### config.mk
export PLATFORM = ihp-sg13g2
export DESIGN_NAME = reg_bank_shadow_flat
export DESIGN_NICKNAME = d
export VERILOG_FILES = /design/src/rtl/reg_bank_shadow_if.sv /design/src/rtl/reg_bank_shadow.sv /design/src/flat_wrapper.sv
export SDC_FILE = /design/constraint.sdc
export NUM_CORES = 1
export LEC_CHECK = 0
export BUFFER_PORTS_ARGS = -buffer_cell sg13g2_buf_4
export CAP_MARGIN = 20
export CORE_MARGIN = 20
export CORE_UTILIZATION = 40
export DETAILED_ROUTE_END_ITERATION = 10
export GPL_TIMING_DRIVEN = 0
export PLACE_DENSITY = 0.69
export SYNTH_ARGS = -nofsm -noshare
export SYNTH_HDL_FRONTEND = slang
export SYNTH_SLANG_ARGS = --single-unit
### constraint.sdc
create_clock -name clk -period 2.8 [get_ports clk]
set_input_delay 0.28 -clock clk [delete_from_list [all_inputs] [get_ports clk]]
set_output_delay 0.28 -clock clk [all_outputs]
set_load 0.01 [all_outputs]
### src/rtl/reg_bank_shadow_if.sv
// Software-side bus for the shadowed register bank: write port, commit/discard
// controls, a registered read port and the flattened active configuration.
interface reg_bank_shadow_if #(
  parameter int WIDTH = 32,
  parameter int NREGS = 4
);
  localparam int ADDR_W = (NREGS > 1) ? $clog2(NREGS) : 1;

  logic                   wr_en;
  logic [ADDR_W-1:0]      wr_addr;
  logic [WIDTH-1:0]       wr_data;
  logic [WIDTH/8-1:0]     wr_be;
  logic                   commit;
  logic                   discard;
  logic [ADDR_W-1:0]      rd_addr;
  logic                   rd_sel;
  logic [WIDTH-1:0]       rd_data;
  logic [NREGS*WIDTH-1:0] active_flat;
  logic                   dirty_any;
  logic                   commit_done;
  logic                   wr_err;

  modport master (
    output wr_en, wr_addr, wr_data, wr_be, commit, discard, rd_addr, rd_sel,
    input  rd_data, active_flat, dirty_any, commit_done, wr_err
  );

  modport slave (
    input  wr_en, wr_addr, wr_data, wr_be, commit, discard, rd_addr, rd_sel,
    output rd_data, active_flat, dirty_any, commit_done, wr_err
  );
endinterface

### src/rtl/reg_bank_shadow.sv
// Double-buffered register bank: byte-masked writes land in a shadow copy,
// commit moves dirty shadows to the active copy atomically, discard reverts.

// One register: shadow/active pair plus its dirty bit.
module reg_bank_shadow_lane #(
  parameter int               WIDTH     = 32,
  parameter logic [WIDTH-1:0] RESET_VAL = '0
) (
  input  logic               clk,
  input  logic               rst,
  input  logic               wr,
  input  logic [WIDTH/8-1:0] be,
  input  logic [WIDTH-1:0]   data,
  input  logic               commit,
  input  logic               discard,
  output logic [WIDTH-1:0]   shadow,
  output logic [WIDTH-1:0]   active,
  output logic               dirty
);
  localparam int NB = WIDTH / 8;

  logic [WIDTH-1:0] merged;
  logic             wr_eff;

  // Shadow value with this cycle's enabled bytes applied.
  always_comb begin
    merged = shadow;
    for (int b = 0; b < NB; b++)
      if (wr && be[b]) merged[8*b +: 8] = data[8*b +: 8];
  end

  assign wr_eff = wr && (|be);

  // Commit beats discard beats plain write; a write in a commit cycle is merged.
  always_ff @(posedge clk) begin
    if (rst) begin
      shadow <= RESET_VAL;
      active <= RESET_VAL;
      dirty  <= 1'b0;
    end else if (commit) begin
      shadow <= merged;
      if (dirty || wr_eff) active <= merged;
      dirty  <= 1'b0;
    end else if (discard) begin
      shadow <= active;
      dirty  <= 1'b0;
    end else if (wr) begin
      shadow <= merged;
      if (wr_eff) dirty <= 1'b1;
    end
  end
endmodule

module reg_bank_shadow #(
  parameter int               WIDTH     = 32,
  parameter int               NREGS     = 4,
  parameter logic [WIDTH-1:0] RESET_VAL = '0
) (
  input  logic clk,
  input  logic rst,
  reg_bank_shadow_if.slave bus
);
  localparam int ADDR_W = (NREGS > 1) ? $clog2(NREGS) : 1;

  logic [NREGS-1:0][WIDTH-1:0] shadow;
  logic [NREGS-1:0][WIDTH-1:0] active;
  logic [NREGS-1:0]            dirty;
  logic [WIDTH-1:0]            rd_next;
  logic [WIDTH-1:0]            rd_q;
  logic                        commit_q;
  logic                        err_q;
  logic                        wr_oob;

  assign wr_oob = bus.wr_en && ({1'b0, bus.wr_addr} >= (ADDR_W+1)'(NREGS));

  genvar i;
  generate
    for (i = 0; i < NREGS; i++) begin : g_reg
      reg_bank_shadow_lane #(.WIDTH(WIDTH), .RESET_VAL(RESET_VAL)) u_lane (
        .clk    (clk),
        .rst    (rst),
        .wr     (bus.wr_en && (bus.wr_addr == ADDR_W'(i))),
        .be     (bus.wr_be),
        .data   (bus.wr_data),
        .commit (bus.commit),
        .discard(bus.discard),
        .shadow (shadow[i]),
        .active (active[i]),
        .dirty  (dirty[i])
      );
    end
  endgenerate

  // Read mux over pre-edge contents; unmatched (out-of-range) index reads 0.
  always_comb begin
    rd_next = '0;
    for (int r = 0; r < NREGS; r++)
      if (bus.rd_addr == ADDR_W'(r)) rd_next = bus.rd_sel ? shadow[r] : active[r];
  end

  // Registered read data and the single-cycle status pulses.
  always_ff @(posedge clk) begin
    if (rst) begin
      rd_q     <= '0;
      commit_q <= 1'b0;
      err_q    <= 1'b0;
    end else begin
      rd_q     <= rd_next;
      commit_q <= bus.commit;
      err_q    <= wr_oob;
    end
  end

  assign bus.rd_data     = rd_q;
  assign bus.active_flat = active;
  assign bus.dirty_any   = |dirty;
  assign bus.commit_done = commit_q;
  assign bus.wr_err      = err_q;
endmodule

### src/flat_wrapper.sv
// flat-port wrapper written by rule: the top's interface ports become plain ports
module reg_bank_shadow_flat 
#(
  parameter int               WIDTH     = 32,
  parameter int               NREGS     = 4,
  parameter logic [WIDTH-1:0] RESET_VAL = '0
)
  (clk, rst, bus_wr_en, bus_wr_addr, bus_wr_data, bus_wr_be, bus_commit, bus_discard, bus_rd_addr, bus_rd_sel, bus_rd_data, bus_active_flat, bus_dirty_any, bus_commit_done, bus_wr_err);
  reg_bank_shadow_if #(.WIDTH(WIDTH), .NREGS(NREGS)) bus_i ();
  input  logic clk;
  input  logic rst;
  input wire logic [$bits(bus_i.wr_en)-1:0] bus_wr_en;
  input wire logic [$bits(bus_i.wr_addr)-1:0] bus_wr_addr;
  input wire logic [$bits(bus_i.wr_data)-1:0] bus_wr_data;
  input wire logic [$bits(bus_i.wr_be)-1:0] bus_wr_be;
  input wire logic [$bits(bus_i.commit)-1:0] bus_commit;
  input wire logic [$bits(bus_i.discard)-1:0] bus_discard;
  input wire logic [$bits(bus_i.rd_addr)-1:0] bus_rd_addr;
  input wire logic [$bits(bus_i.rd_sel)-1:0] bus_rd_sel;
  output wire logic [$bits(bus_i.rd_data)-1:0] bus_rd_data;
  output wire logic [$bits(bus_i.active_flat)-1:0] bus_active_flat;
  output wire logic [$bits(bus_i.dirty_any)-1:0] bus_dirty_any;
  output wire logic [$bits(bus_i.commit_done)-1:0] bus_commit_done;
  output wire logic [$bits(bus_i.wr_err)-1:0] bus_wr_err;
  assign bus_i.wr_en = bus_wr_en;
  assign bus_i.wr_addr = bus_wr_addr;
  assign bus_i.wr_data = bus_wr_data;
  assign bus_i.wr_be = bus_wr_be;
  assign bus_i.commit = bus_commit;
  assign bus_i.discard = bus_discard;
  assign bus_i.rd_addr = bus_rd_addr;
  assign bus_i.rd_sel = bus_rd_sel;
  assign bus_rd_data = bus_i.rd_data;
  assign bus_active_flat = bus_i.active_flat;
  assign bus_dirty_any = bus_i.dirty_any;
  assign bus_commit_done = bus_i.commit_done;
  assign bus_wr_err = bus_i.wr_err;
  reg_bank_shadow #(.WIDTH(WIDTH), .NREGS(NREGS), .RESET_VAL(RESET_VAL)) u_core (.clk(clk), .rst(rst), .bus(bus_i));
endmodule
==> impl_metrics.csv <==
group,metric,value,unit
yosys,synth_commonest_cells,"nor2_1 (325), dfrbpq_1 (293), a21oi_1 (198), a221oi_1 (192), nor3_1 (160)",
sta,drv_slew,0,
floorplan,die_h,315,um
drt,dr.pass1.iters,5,
floorplan,nWellTaps,0,
worst_setup_path,r2r_cells,7,
worst_hold_path,hp-start,"bus_wr_addr[0]",
cells_and_area,layout.nets,2419,
placement,io_buffers,166,
worst_setup_path,cp_max_fo,8,
clock_tree,cts_setup_buffers,0,
yosys,synth-seq-cells,293,
floorplan,core_area,74700,sq um
placement,placed_cells,2325,
sta,timing.final.crit_share,69.9,%
placement,gp_congestion,0.511,
drt,num_vias,16200,
power,p_leak,2550,nW
worst_hold_path,hold_class,"in -> reg",
drt,drtAntennaViolNets,0,
clock_tree,cts-buffers-inserted,46,
clock_tree,h-tree-depth,3,
cells_and_area,drive_gt1_share,14.5,%
yosys,synth_cell_types,29,
sta,worst_slew_pin_slew,0.537,ns
power,power.density,284,nW/um^2
flow_run,drv_cap,0,
worst_setup_path,start_kind,"input pin",
global_routing,grt_pass1_vias,15600,
yosys,syn_area_per_cell,17.7,sq um
clock_tree,cts_tree,"done",
drt,via_per_inst,6.81,
floorplan,top_level_ports,209,
drt,drc,0,
drt,drt-initial-drc-count,1529,
worst_hold_path,holdPathEnd,"u_core.g_reg[1].u_lane.dirty",
worst_setup_path,reg2reg_setup_slack,1.58,ns
yosys,syn_area,30300,sq um
global_routing,grt_pass1_wl,133000,um
sta,finalHoldViolCount,0,
sta,fin_tns_setup,0,ns
sta,clock.fmax,511,MHz
cells_and_area,antenna_cells,0,
yosys,synth-main-ff-cell,"dfrbpq_1",
drt,routed_wl,94200,um
clock_tree,clock_sinks,293,
yosys,synth_cells,1708,
clock_tree,cts_resized,0,
cells_and_area,register_area,14400,sq um
placement,post-dp-hpwl,76900,um
yosys,synth.most_common_cell,"nor2_1",
sta,hold_ws,0.233,ns
clock_tree,max-clock-path-buffers,3,
clock_tree,clk_pin_slew,0.03,ns
sta,slew_headroom,78.6,%
worst_setup_path,required,3.00,ns
yosys,synth_seq_area_share,47.4,%
sta,rsz0062_at_grt,"no",
sta,setup_violations,0,
cells_and_area,multi_input_area,12200,sq um
yosys,yosysTopAreaCell,"dfrbpq_1",
power,ir_drop,9.58,mV
worst_setup_path,startpoint,"bus_rd_addr[1]",
yosys,synth.area.top_cells,"dfrbpq_1 (47%), a221oi_1 (9.2%), mux4_1 (8.1%)",
outcome,status,"finished clean",
clock_tree,insertion_delay,0.32,ns
floorplan,initial_core_util,40.5,%
global_routing,grt-ovfl-total,0,
clock_tree,cts_root_buf,"buf_8",
worst_setup_path,r2r_end,"u_core.g_reg[2].u_lane.active[15]",
yosys,yosysTopAreaCellShare,47.4,%
sta,layout_min_cycle_time,1.96,ns
cells_and_area,nFillCells,4208,
floorplan,die_x,315,um
sta,finClkSkew,0.0139,ns
worst_setup_path,arrival,2.15,ns
clock_tree,cts_hold_buffers,0,
global_routing,grt_max_degree,9,
global_routing,track_usage,12.1,%
cells_and_area,area_growth,25.5,%
worst_setup_path,crit_path_end_kind,"flip-flop",
drt,routedWlPerCell,39.7,um
worst_hold_path,hold_path_depth,4,
floorplan,rows,72,
sta,drv_fanout,0,
floorplan,fp.dieArea,99300,sq um
yosys,ys_warn_count,1,
global_routing,antenna_found_initial,0,
cells_and_area,stdcell_count,2375,
worst_setup_path,r2r-start,"u_core.g_reg[2].u_lane.dirty",
worst_setup_path,path_class,"in -> reg",
==> per-stage QoR <==
step	setup slack [ns]	instance area (sq um)	total power (W)	util, %
finish	0.843	38000	0.0108	50.9
global route	0.838	38000	0.0111	50.9
CTS	0.907	38000	0.0108	50.9
detailed placement	0.547	36000	0.00719	48.1
global placement	1.22	34800	0.00710	46.6
floorplan	1.57	32400	0.00673	-
==> where the power goes <==
| part | internal, W | switching (W) |
|---|---|---|
| Sequential | 0.00593 | 0.0000991 |
| Combinational | 0.000488 | 0.000653 |
| Clock | 0.00233 | 0.00131 |
| Total | 0.00875 | 0.00206 |
==> layout make-up <==
| type | count | area share [%] |
|---|---|---|
| buffer | 231 | 7.81 |
| tie | 294 | 5.61 |
| timing repair buffer | 325 | 9.37 |
| clock buffer | 50 | 5.39 |
| sequential | 293 | 37.8 |
| inverter | 133 | 1.93 |
| multi-input combinational | 1049 | 32.1 |
==> worst max-delay path by stage <==
stage	to	slack, ns	cells after the start
after global routing	u_core.bus.rd_data[18]	0.84	8
after CTS	u_core.bus.rd_data[18]	0.91	8
after global placement	u_core.bus.rd_data[18]	1.22	6
final	u_core.bus.rd_data[18]	0.84	8
after detailed placement	u_core.bus.rd_data[18]	0.55	8
after floorplan	u_core.g_reg[0].u_lane.active[2]	1.57	8
==> worst max-delay path, stage by stage <==
cell and delay (ns):
buf_1 0.07, buf_2 0.12, buf_1 0.36, buf_4 0.26, buf_1 0.41, mux4_1 0.38
a22oi_1 0.21, inv_1 0.06
==> layer usage <==
metal | vias up | global-route usage [%] | wire, um
Metal1 | 7477 | - | -
Metal5 | - | 0.287 | 890
Metal2 | 7643 | 28.4 | 42600
Metal4 | 57 | 1.08 | 8210
Metal3 | 998 | 19.7 | 42500
==> logic make-up (layout without fill, tap and decap cells) <==
group           Yosys count  in the layout  synth area share (%)
simple gates            528            528                  14.0
compound gates          425            425                  16.4
buf+inv                 364            739                  12.2
flops                   293            293                  47.4
mux                      96             96                  9.97
other cells               2            294                0.0479
==> sequential cells by signal (all words and copies together), names as in the netlist <==
register,cells
u_core.g.u_lane.active,128
u_core.bus.commit_done,1
u_core.bus.rd_data,32
u_core.g.u_lane.dirty,4
u_core.g.u_lane.shadow,128
==> layout by cell type, fill, tap and decap left out, types with 54 or more instances in the layout <==
cell type  count
a21oi_1      198
a221oi_1     192
buf_1        269
buf_4        186
buf_8         54
dfrbpq_1     293
inv_1        128
mux4_1        64
nor2_1       325
nor3_1       160
tiehi        293
No activity file was read; power rests on OpenSTA's default activity.
